### src/rtl/shift_pkg.sv
// Shared encodings for the shift engine: controller states and shift modes.
package shift_pkg;

  typedef enum logic [1:0] {
    IDLE  = 2'b00,
    SHIFT = 2'b01,
    DONE  = 2'b10
  } state_t;

  // 2'b11 is reserved and falls through to logical behaviour.
  localparam logic [1:0] MODE_LOGIC = 2'b00;
  localparam logic [1:0] MODE_ROT   = 2'b01;
  localparam logic [1:0] MODE_ARITH = 2'b10;

endpackage

### src/rtl/shift_step.sv
// One combinational shift step: current register, direction and mode give the next register.
module shift_step
  import shift_pkg::*;
#(
  parameter int WIDTH = 8,
  parameter int LANES = 1
) (
  input  logic [WIDTH-1:0] q,
  input  logic             dir,
  input  logic [1:0]       mode,
  input  logic [LANES-1:0] sin,
  output logic [WIDTH-1:0] next_q
);

  always_comb begin
    next_q = q;
    if (!dir) begin
      case (mode)
        MODE_ROT:   next_q = {q[LANES-1:0], q[WIDTH-1:LANES]};
        MODE_ARITH: next_q = {{LANES{q[WIDTH-1]}}, q[WIDTH-1:LANES]};
        default:    next_q = {sin, q[WIDTH-1:LANES]};
      endcase
    end else begin
      case (mode)
        MODE_ROT:   next_q = {q[WIDTH-LANES-1:0], q[WIDTH-1:WIDTH-LANES]};
        // Arithmetic left has no sign to preserve, so it zero-fills.
        MODE_ARITH: next_q = {q[WIDTH-LANES-1:0], {LANES{1'b0}}};
        default:    next_q = {q[WIDTH-LANES-1:0], sin};
      endcase
    end
  end

endmodule

### src/rtl/shift_engine.sv
// Parallel-load shift engine: takes a word, shifts it STEPS times under en, then offers the result.
module shift_engine
  import shift_pkg::*;
#(
  parameter int WIDTH = 8,
  parameter int LANES = 1
) (
  input  logic             clk,
  input  logic             rst_n,
  input  logic             load_valid,
  output logic             load_ready,
  input  logic [WIDTH-1:0] load_data,
  input  logic             dir,
  input  logic [1:0]       mode,
  input  logic             en,
  input  logic [LANES-1:0] sin,
  output logic [LANES-1:0] sout,
  output logic             sout_valid,
  output logic             cap_valid,
  input  logic             cap_ready,
  output logic [WIDTH-1:0] cap_data
);

  localparam int STEPS = WIDTH / LANES;
  localparam int CW    = $clog2(STEPS + 1);

  state_t           state;
  logic [WIDTH-1:0] q;
  logic [WIDTH-1:0] next_q;
  logic [CW-1:0]    cnt;
  logic             dir_q;
  logic [1:0]       mode_q;

  shift_step #(
    .WIDTH(WIDTH),
    .LANES(LANES)
  ) u_step (
    .q      (q),
    .dir    (dir_q),
    .mode   (mode_q),
    .sin    (sin),
    .next_q (next_q)
  );

  always_ff @(posedge clk or negedge rst_n) begin
    if (!rst_n) begin
      state  <= IDLE;
      q      <= '0;
      cnt    <= '0;
      dir_q  <= 1'b0;
      mode_q <= MODE_LOGIC;
    end else begin
      case (state)
        IDLE: begin
          if (load_valid) begin
            q      <= load_data;
            dir_q  <= dir;
            mode_q <= mode;
            cnt    <= CW'(STEPS);
            state  <= SHIFT;
          end
        end
        SHIFT: begin
          // The zero guard keeps the counter from wrapping even if state and count disagree.
          if (en && cnt != '0) begin
            q   <= next_q;
            cnt <= cnt - CW'(1);
            if (cnt == CW'(1)) state <= DONE;
          end
        end
        DONE: begin
          if (cap_ready) state <= IDLE;
        end
        default: state <= IDLE;
      endcase
    end
  end

  assign load_ready = (state == IDLE);
  assign sout_valid = (state == SHIFT);
  assign cap_valid  = (state == DONE);
  assign cap_data   = q;
  assign sout       = dir_q ? q[WIDTH-1:WIDTH-LANES] : q[LANES-1:0];

endmodule

### config.mk
export PLATFORM = asap7
export DESIGN_NAME = shift_engine
export DESIGN_NICKNAME = d
export VERILOG_FILES = /design/src/rtl/shift_pkg.sv /design/src/rtl/shift_step.sv /design/src/rtl/shift_engine.sv
export SDC_FILE = /design/constraint.sdc
export NUM_CORES = 1
export LEC_CHECK = 0
export ABC_CLOCK_PERIOD_IN_PS = 230
export BUFFER_PORTS_ARGS = -buffer_cell BUFx3_ASAP7_75t_R
export CORE_MARGIN = 1
export CORE_UTILIZATION = 43
export CORNER = TC
export CTS_BUF_LIST = BUFx8_ASAP7_75t_R
export CTS_CLUSTER_SIZE = 14
export DETAILED_ROUTE_END_ITERATION = 10
export PLACE_DENSITY = 0.75
export SYNTH_ARGS = -nofsm -noshare
export SYNTH_HDL_FRONTEND = slang
export SYNTH_HIERARCHICAL = 1
export SYNTH_MINIMUM_KEEP_SIZE = 0
export SYNTH_SLANG_ARGS = --single-unit
### constraint.sdc
# times in ps, capacitances in fF
create_clock -name clk -period 230 [get_ports clk]
set_clock_uncertainty 15 [all_clocks]
set_input_delay 34.5 -clock clk [delete_from_list [all_inputs] [get_ports clk]]
set_output_delay 34.5 -clock clk [all_outputs]
set_load 5 [all_outputs]
# Yosys cells after proc, flatten, opt, wreduce, memory -nomap -nowiden
# Cells that the tools add are included.
# classes
addsub,1
n_eq_ne,10
n_mux,15
reduce_logical,8
# op_table
op,n
8-bit one-hot mux with 2 select lines,2
8-bit two-way mux,3
2-bit two-way mux,4
4-bit two-way mux,2
4-bit one-hot mux with 2 select lines,1
4-bit AND reduction,2
"2-bit by 1-bit inequality test with 1-bit output, second input constant",3
2-bit one-hot mux with 3 select lines,1
"2-bit by 1-bit == test with 1-bit output, second input constant",2
"2-bit == test, second input constant",2
"4-bit by 1-bit == test with 1-bit output, second input constant",1
4-bit nonzero test,1
"4-bit by 1-bit subtractor with 4-bit output, second input constant",1
"3-bit inequality test, second input constant",1
3-bit AND reduction,1
2-bit logical NOT,1
"2-bit inequality test, second input constant",1
1-bit one-hot mux with 2 select lines,1
2-bit AND reduction,1
2-bit nonzero test,1
1-bit logical AND,1
1-bit two-way mux,1
# word_totals
ff_bits,17

# Logic depth before layout (Yosys ltp)
# Gate-level depths: netlist (run 1).
# logic_depth
word_depth,5
mapped_depth,7

# By module
# The synthesis (run 1) kept the hierarchy.
# by_module_without_submodules
module,cells_per_inst,area_each_um2,seq_area_each_um2,instances
shift_engine,88,12.830,6.444,1
shift_step,26,2.683,0.000,1

# Worst setup path after synthesis (run 1)
# Ideal clock, no wire load.
# synth_timing
path_type,register to register
startpoint,reg cnt[0]
endpoint,"reg q[7], in the netlist cap_data[7]"
required_ps,193.9
path_slack_ps,-19.2
arrival_ps,213.1
setup_ps,21.1
path_stages_with_launch,5
synth_period_minus_slack_ps,249.2
cell_sequence,DFFASRHQNx1 -> AND4x2 -> NOR2x2 -> AOI21x1 -> AO221x2
# synth_via
elab_chain_len,4
# synth_rtl
element,line,source
from (decl),shift_engine.sv:30,logic [CW-1:0] cnt;
from (signal assigned),shift_engine.sv:59,cnt <= CW'(STEPS);
from (signal assigned),shift_engine.sv:67,cnt <= cnt - CW'(1);
4-bit nonzero test,shift_engine.sv:65,if (en && cnt != '0) begin
1-bit logical AND,shift_engine.sv:65,
2-bit by 1-bit inequality test with 1-bit output (no source line),n/a,
4-bit AND reduction (no source line),n/a,
to (signal assigned),shift_engine.sv:56,q <= load_data;
to (signal assigned),shift_engine.sv:66,q <= next_q;
to (decl),shift_engine.sv:28,logic [WIDTH-1:0] q;
# No other way between the ends.
# A chain may end at the register's enable or synchronous reset.

# Final worst setup path (run 1)
# layout_timing
startpoint,reg state[1]
endpoint,out cap_valid
# layout_via
elab_chain_len,1
# layout_rtl
element,line,source
from (decl),shift_engine.sv:27,state_t state;
from (signal assigned),shift_engine.sv:47,state <= IDLE;
from (signal assigned),shift_engine.sv:60,state <= SHIFT;
from (signal assigned),shift_engine.sv:68,if (cnt == CW'(1)) state <= DONE;
2-bit == test,shift_engine.sv:81,assign cap_valid = (state == DONE);
to (decl),shift_engine.sv:19,"output logic cap_valid,"
# No other way between the ends.

==> results.cfg, run 1 <==
[route]
drtAntennaViolNets = 0
wire_per_inst_um = 1.56
route.detailed.drc = 0
drtPass1Iterations = 2
drt-initial-drc-count = 28
vias = 1327
via_per_inst = 5.90
finalWirelength_um = 350

[clock_tree]
cts_htree_levels = 1
cts_buffer_depth = 2
cts_root_buf = BUFx8
numCtsBuffers = 3
path_clk_slew_ps = 15
clkLatencyLatePin_ps = 44
clock_sinks = 17
cts_tree = done

[synth]
yosys-top-cells-count = 21 x INVx1, 17 x DFFASRHQNx1, 15 x AND2x2, 10 x AO21x1
synth-async-reset-ratio = 1.00
synth_area_um2 = 15.5
yosysUniqueCellTypes = 26
post-synth-top-count-cell = INVx1
postSynth.topFlopCell = DFFASRHQNx1
ys_ff_latch = 17
yosysWarnings = 33
syn_inst = 114
synth.avg_cell_area_um2 = 0.136
synth_seq_area_share = 0.415
yosys.area.top_type = DFFASRHQNx1
netlist_top_cells_area = DFFASRHQNx1 42%, AO221x2 9.3%, AND2x2 8.5%
synth_top_area_share = 0.415

[grt]
grt_overflow_total = 0
grt_first_pass_wirelength_um = 587
grt.total_usage = 0.0680
grt_pass1_vias = 1378
grt_max_degree = 18

[floorplan]
dieArea_um2 = 64.1
core_area_um2 = 33.7
start_util = 0.461
core.rowCount = 21
boundaryPins = 29
die_y_um = 8.01
die_width_um = 8.01

[sta]
holdWs_ps = 3.85
fin_crit_sh = 1.04
timing.fmax_ghz = 4.20
final.setup.worst_slack_ps = -8.06
final-setup-viol-count = 4
relSlewSlack = 0.757
rsz0062_at_grt = yes
finalHoldViolCount = 0
worst_pin_slew_ps = 77.6
tns_ps = -16.5
final_max_slew_viol_count = 0
period_needed_ps = 238

[pwr]
intPower_uw = 430
switching_power_uw = 273
p_leak_uw = 0.0195
power.share.switching = 0.388
power_density_nw_per_um2 = 30600
clkPwrFrac = 0.107
combPwrFrac = 0.670
p_seq_frac = 0.223
peakVddDrop_mv = 7.51

[run_status]
status = finished, violations left
violations = negative setup slack

[critical_path]
crit_start = state[1]
cp-start-kind = flip-flop
cp_cell_sequence = INVx1, AND2x2, BUFx6f
critPathSlowestCell = DFFASRHQNx1
crit_path_end_kind = output pin
slowest_delay_ps = 72
worstPathMaxFanout = 4
critPathKind = reg -> out
cp.required_ps = 181
rr_startpoint = dir_q
critPathArrivalTime_ps = 189

[final_layout]
antenna_cells = 0
fillers = 196
drive_gt1_frac = 0.519
syn_to_final_growth_pct = 47.9
nNetsFinal = 201

[job]
cap_violations = 0

[place]
numPortBuffers = 28
dp_hpwl_um = 262
globalplace.congestion = 0.490

[min_path]
holdCritStartpoint = load_data[5]
hp-class = in -> reg
final cells by class:
type	count	area (µm²)	share of cell area
tie	17	0.744	0.0324
timing repair buffer	51	4.94	0.215
sequential	17	6.44	0.281
clock inverter	1	0.0583	0.00254
multi-input combinational	71	7.87	0.343
inverter	23	1.14	0.0496
tap	42	1.22	0.0534
clock buffer	3	0.525	0.0229
registers in the layout, indices dropped and copies added, names as in the netlist:
name / flops
cap_data: 8
mode_q: 2
state: 2
dir_q: 1
cnt: 4
cells in the final DEF, fill, tap and decap left out, drive strengths merged, types with 3 or more instances in the layout:
master / Yosys / layout
BUF: 3 / 54
INV: 23 / 24
DFFASRHQN: 17 / 17
TIEHI: 1 / 17
AND2: 15 / 15
AO21: 10 / 10
AND3: 9 / 9
AO221: 9 / 9
OA21: 5 / 5
OR3: 4 / 4
NAND2: 3 / 3
AOI21: 2 / 3
metal layers:
| metal | GRT usage | routed length (µm) | vias up |
|---|---|---|---|
| M1 | - | - | 515 |
| M2 | 0.137 | 128 | 734 |
| M3 | 0.155 | 185 | 66 |
| M4 | 0.0176 | 26 | 12 |
| M5 | 0.0178 | 10 | 0 |
| M6 | 0 | 0 | 0 |
| M7 | 0 | 0 | - |
power groups by stage:
| stage | logic [µW] | registers, µW | clock network, µW |
|---|---|---|---|
| after global routing | 491 | 159 | 78.5 |
| final | 471 | 157 | 75.4 |
| after detailed placement | 431 | 158 | 0 |
| after global placement | 426 | 157 | 0 |
| after floorplan | 298 | 167 | 0 |
| after CTS | 460 | 156 | 76.5 |
cells by family after synthesis:
logic type / share of synthesized area
simple gates: 0.227
compound gates: 0.254
buf+inv: 0.0893
flops: 0.415
xor+xnor: 0.0113
other cells: 0.00282
per-stage QoR:
stage               setup WS [ps]  power, µW  cells  cell area (µm²)  utilization
global route                -11.6        729    225             22.9        0.681
finish                      -8.06        703    225             22.9        0.681
floorplan                   -15.0        465    130             16.2            -
detailed placement          0.112        590    212             21.1        0.626
CTS                         -6.52        692    223             22.6        0.671
global placement             2.31        583    212             21.1        0.626
worst max-delay path, delay by kind of cell (launching register included):
family        cells  cell delay, ps
simple gates      1              25
flops             1              72
buf+inv           2              46
timing repair:
item	in CTS	in global routing
endpoints found under the hold margin	18	0
gates resized for setup	11	6
endpoints found under the setup margin	4	17
cloned	0	1
hold buffers	3	0
pin swaps	2	0
setup buffers	5	1
worst paths after layout:
check / to / slack (ps) / depth (start not counted)
worst min register to register: cnt[3] / 61 / 2
min in group asynchronous: cap_data[7] / 12 / 3
worst max-delay path: cap_valid / -8 / 3
max in group asynchronous: cnt[3] / 168 / 3
worst min-delay path: cap_data[5] / 4 / 2
worst max register to register: cap_data[0] / 3 / 7
Note: power is estimated with default switching activity, not from simulation.
==> run 2, diff against run 1 <==
--- a/config.mk
+++ b/config.mk
@@ -5,7 +5,7 @@
 export SDC_FILE = /design/constraint.sdc
 export NUM_CORES = 1
 export LEC_CHECK = 0
-export ABC_CLOCK_PERIOD_IN_PS = 230
+export ABC_CLOCK_PERIOD_IN_PS = 308
 export BUFFER_PORTS_ARGS = -buffer_cell BUFx3_ASAP7_75t_R
 export CORE_MARGIN = 1
 export CORE_UTILIZATION = 43
@@ -13,7 +13,8 @@
 export CTS_BUF_LIST = BUFx8_ASAP7_75t_R
 export CTS_CLUSTER_SIZE = 14
 export DETAILED_ROUTE_END_ITERATION = 10
-export PLACE_DENSITY = 0.75
+export PLACE_DENSITY = 0.72
+export RECOVER_POWER = 50
 export SYNTH_ARGS = -nofsm -noshare
 export SYNTH_HDL_FRONTEND = slang
 export SYNTH_HIERARCHICAL = 1
==> constraint.sdc (replaced) <==
# times in ps, capacitances in fF
create_clock -name clk -period 308 [get_ports clk]
set_clock_uncertainty 15 [all_clocks]
set_input_delay 46.2 -clock clk [delete_from_list [all_inputs] [get_ports clk]]
set_output_delay 46.2 -clock clk [all_outputs]
set_load 5 [all_outputs]
==> results.cfg, run 2 (synthesis gave the netlist of run 1 again) <==
[clock_tree]
ctsResizeCount = 0
cts_htree_levels = 1
cts_root_buf = BUFx8
cts_tree = done
cts_buffer_depth = 2
clock_sinks = 17
numCtsBuffers = 3
clkLatencyLatePin_ps = 44
cts_setup_buffers = 0
path_clk_slew_ps = 14

[final_layout]
layout_commonest_cell = BUFx3
antenna_cells = 0
fillers = 184
layout.cells.non_filler = 204
nNetsFinal = 180
syn_to_final_growth_pct = 31.2
drive_gt1_frac = 0.426
final_cell_mix = 28 x BUFx3, 22 x INVx1, 17 x DFFASRHQNx1, 17 x TIEHIx1, 15 x AND2x2
largest_reg_flops = 8

[pwr]
p_seq_frac = 0.272
peakVddDrop_mv = 5.24
power_density_nw_per_um2 = 22300
combPwrFrac = 0.605
intPower_uw = 267
clkPwrFrac = 0.123
p_leak_uw = 0.0148
switching_power_uw = 187
power.share.switching = 0.412

[critical_path]
slowest_delay_ps = 77
worstPathMaxFanout = 14
r2r-end = cap_data[7]
r2r_cells = 4
rrSetupSlack_ps = 46
crit_path_end_kind = output pin
critPathArrivalTime_ps = 229
rr_startpoint = cnt[1]
critPathSlowestCell = DFFASRHQNx1
critPathKind = reg -> out
cp-start-kind = flip-flop
cp_cell_sequence = INVx1, AND2x2, BUFx3
cp.required_ps = 247

[route]
drtAntennaViolNets = 0
finalWirelength_um = 317
via_per_inst = 5.98
drt-initial-drc-count = 29
vias = 1219
wl_m2_um = 120
wl_m4_um = 18
drtPass1Iterations = 3
wl_m3_um = 163
wire_per_inst_um = 1.55
route.detailed.drc = 0

[grt]
grt.total_usage = 0.0625
grt_max_degree = 18
grt_overflow_total = 0
grt_first_pass_wirelength_um = 523
grt_pass1_vias = 1196

[sta]
timing.fmax_ghz = 3.45
finalHoldViolCount = 0
period_needed_ps = 290
final_max_slew_viol_count = 0
rsz0062_at_grt = no
final-setup-viol-count = 0
tns_ps = 0
fin_crit_sh = 0.942
relSlewSlack = 0.716
worst_pin_slew_ps = 91.0

[floorplan]
start_util = 0.461
die_width_um = 8.01
dieArea_um2 = 64.1
boundaryPins = 29
core_area_um2 = 33.7
die_y_um = 8.01
core.rowCount = 21

[min_path]
holdPathEnd = state[1]
holdCritStartpoint = cap_ready
hold_path_depth = 3
hp-class = in -> reg

[place]
globalplace.congestion = 0.470
dp_hpwl_um = 247
numPortBuffers = 28
dp.cells = 199

[job]
cap_violations = 0

[run_status]
status = finished clean
-- run 2: changes by cell type in the layout (fill, tap and decap cells not counted), moves of 2 or more --
| cell | before | now |
|---|---|---|
| BUFx6f | 9 | 0 |
| AND2x2 | 13 | 15 |
| INVx1 | 17 | 22 |
| AND2x4 | 2 | 0 |
| BUFx3 | 39 | 28 |
| INVx2 | 6 | 1 |
-- run 2: repair_timing --
action,CTS,global route
hold buffers,1,0
setup endpoints to repair,0,0
hold endpoints to repair,17,0
-- run 2: metal layers --
layer | share of wire | vias to the layer above | global-route usage
M5 | 0.044 | 0 | 0.0244
M4 | 0.057 | 20 | 0.0176
M1 | - | 472 | -
M2 | 0.38 | 666 | 0.132
M7 | 0 | - | 0
M3 | 0.51 | 61 | 0.131
M6 | 0 | 0 | 0
-- run 2: critical path, delay by kind of cell (launching register included) --
family | cells | cell delay, ps
buffers and inverters | 2 | 59
flip-flops | 1 | 77
AND/OR/NAND/NOR | 1 | 45
-- run 2: layout make-up --
type | instances | area [µm²] | share of cell area
Tie cell | 17 | 0.744 | 0.0365
Inverter | 23 | 1.08 | 0.0530
Sequential cell | 17 | 6.44 | 0.317
Clock buffer | 3 | 0.525 | 0.0258
Tap cell | 42 | 1.22 | 0.0602
Multi-Input combinational cell | 70 | 7.63 | 0.375
Clock inverter | 1 | 0.0437 | 0.00215
Timing Repair Buffer | 31 | 2.67 | 0.131
-- run 2: worst max path at each step --
stage,startpoint,to,slack (ps),cells after the start
after floorplan,cnt[0],cap_data[7],59,4
after global placement,state[0],cnt[1],47,4
after detailed placement,state[0],cnt[1],47,4
after CTS,state[0],sout_valid,19,3
after global routing,state[0],sout_valid,10,3
final,state[0],sout_valid,18,3
-- run 2: power by group through the flow --
stage               combinational [µW]  sequential (µW)  clock [µW]
global placement                   272              124           0
CTS                                276              124        56.4
finish                             274              123        55.6
detailed placement                 275              125           0
floorplan                          223              125           0
global route                       286              125        58.0
-- run 2: per-stage QoR --
stage	util	setup WS (ps)	hold slack [ps]	instance area (µm²)	power (µW)
finish	0.604	17.7	8.61	20.4	453
global route	0.604	10.0	9.18	20.4	470
CTS	0.606	19.0	3.62	20.4	456
detailed placement	0.587	46.8	35.7	19.8	400
global placement	0.587	46.7	35.4	19.8	396
floorplan	-	58.8	10.0	16.2	348
==> run 3, diff against run 2 <==
--- a/config.mk
+++ b/config.mk
@@ -6,14 +6,13 @@
 export NUM_CORES = 1
 export LEC_CHECK = 0
 export ABC_CLOCK_PERIOD_IN_PS = 308
-export BUFFER_PORTS_ARGS = -buffer_cell BUFx3_ASAP7_75t_R
-export CORE_MARGIN = 1
 export CORE_UTILIZATION = 43
 export CORNER = TC
 export CTS_BUF_LIST = BUFx8_ASAP7_75t_R
 export CTS_CLUSTER_SIZE = 14
 export DETAILED_ROUTE_END_ITERATION = 10
-export PLACE_DENSITY = 0.72
+export DONT_BUFFER_PORTS = 1
+export PLACE_DENSITY = 0.65
 export RECOVER_POWER = 50
 export SYNTH_ARGS = -nofsm -noshare
 export SYNTH_HDL_FRONTEND = slang
==> results.cfg, run 3 (synthesis gave the netlist of run 1 again) <==
[run_status]
status = finished clean

[pwr]
peakVddDrop_mv = 5.49
power_density_nw_per_um2 = 23200
total_power_uw = 422
p_leak_uw = 0.0120

[final_layout]
layout_commonest_cell = INVx1
largest_reg_flops = 8
layout.cells.non_filler = 179
final_cell_mix = 22 x INVx1, 17 x DFFASRHQNx1, 17 x TIEHIx1, 15 x AND2x2, 10 x AO21x1
drive_gt1_frac = 0.328
nNetsFinal = 155
antenna_cells = 0
fin_area_um2 = 18.2
syn_to_final_growth_pct = 17.2

[clock_tree]
cts_tree = done
cts_setup_buffers = 0
cts_buffer_depth = 2
ctsResizeCount = 0
clock_sinks = 17
path_clk_slew_ps = 14
clkLatencyLatePin_ps = 44
cts_root_buf = BUFx8
numCtsBuffers = 3
cts_htree_levels = 1

[route]
drtPass1Iterations = 3
route.detailed.drc = 0
vias = 1115
finalWirelength_um = 287
wl_m3_um = 140
via_per_inst = 6.23
wl_m4_um = 27
wire_per_inst_um = 1.60
drtAntennaViolNets = 0
drt-initial-drc-count = 13
wl_m2_um = 107

[floorplan]
die_width_um = 8.01
start_util = 0.461
boundaryPins = 29
dieArea_um2 = 64.1
core_area_um2 = 33.7
die_y_um = 8.01
core.rowCount = 21

[place]
numPortBuffers = 0
globalplace.congestion = 0.493
place_area_um2 = 17.4
dp.cells = 172
dp_hpwl_um = 225
pre_cts_ws_ps = 47.3

[sta]
tns_ps = 0
final_max_slew_viol_count = 0
rsz0062_at_grt = no
relSlewSlack = 0.701
final.setup.worst_slack_ps = 19.6
final-setup-viol-count = 0
worst_pin_slew_ps = 95.7
finalHoldViolCount = 0
period_needed_ps = 288
fin_crit_sh = 0.936
timing.fmax_ghz = 3.47

[grt]
grt_max_degree = 18
grt_first_pass_wirelength_um = 475
grt_pass1_vias = 1075
grt.total_usage = 0.0563
grt_overflow_total = 0

[critical_path]
critPathKind = reg -> out
crit_start = state[0]
critPathArrivalTime_ps = 227
cp-start-kind = flip-flop
rrSetupSlack_ps = 45
rr_startpoint = dir_q
crit_path_end_kind = output pin
r2r_cells = 6
crit_end = sout_valid
cp.required_ps = 247
worstPathMaxFanout = 14
r2r-end = cap_data[0]

[min_path]
hp-class = in -> reg

[job]
cap_violations = 0
run 3: cell count changes in the layout (fill, tap and decap cells not counted), sizes merged:
cell	previous run	this run
BUF	34	9
run 3: metrics by stage:
step | hold slack, ps | util
final | 1.12 | 0.540
after global routing | 0.503 | 0.540
after CTS | 0.969 | 0.540
after detailed placement | 10.4 | 0.516
after global placement | 10.4 | 0.516
after floorplan | 10.0 | -
run 3: worst min-delay path by stage:
stage / end / depth (start not counted) / startpoint / slack (ps)
floorplan: cap_data[0] / 0 / rst_n / 10
global placement: cap_data[0] / 0 / rst_n / 10
detailed placement: dir_q / 0 / rst_n / 10
CTS: cap_data[7] / 1 / load_data[7] / 1
global route: cap_data[3] / 1 / load_data[3] / 0.5
finish: cap_data[7] / 1 / load_data[7] / 1
run 3: power breakdown:
part	internal (µW)	total (µW)	switching, µW
logic	107	245	138
registers	104	123	19.4
clock network	33.7	54.3	20.7
total	244	422	178
run 3: timing repair:
action                                  in CTS  in global routing
endpoints found under the setup margin       0                  0
hold endpoints to repair                    18                  0
hold buffers                                 3                  0
run 3: area by class of cell:
cell class | instances | area (µm²)
multi-input combinational | 70 | 7.64
timing repair buffer | 6 | 0.481
fill | 183 | 15.5
clock buffer | 3 | 0.525
sequential | 17 | 6.44
clock inverter | 1 | 0.0437
tie | 17 | 0.744
tap | 42 | 1.22
inverter | 23 | 1.08
run 3: routing by layer:
metal,global-route usage,share of wire,up-vias
M1,-,-,421
M2,0.121,0.37,612
M3,0.115,0.49,66
M4,0.0189,0.094,16
M5,0.0204,0.045,0
M6,0,0,0
M7,0,0,-
run 3: worst max-delay path, cell delays in order, from the launching register on:
cell and delay, ps:
DFFASRHQNx1 77, INVx1 25, AND2x2 45, BUFx3 34
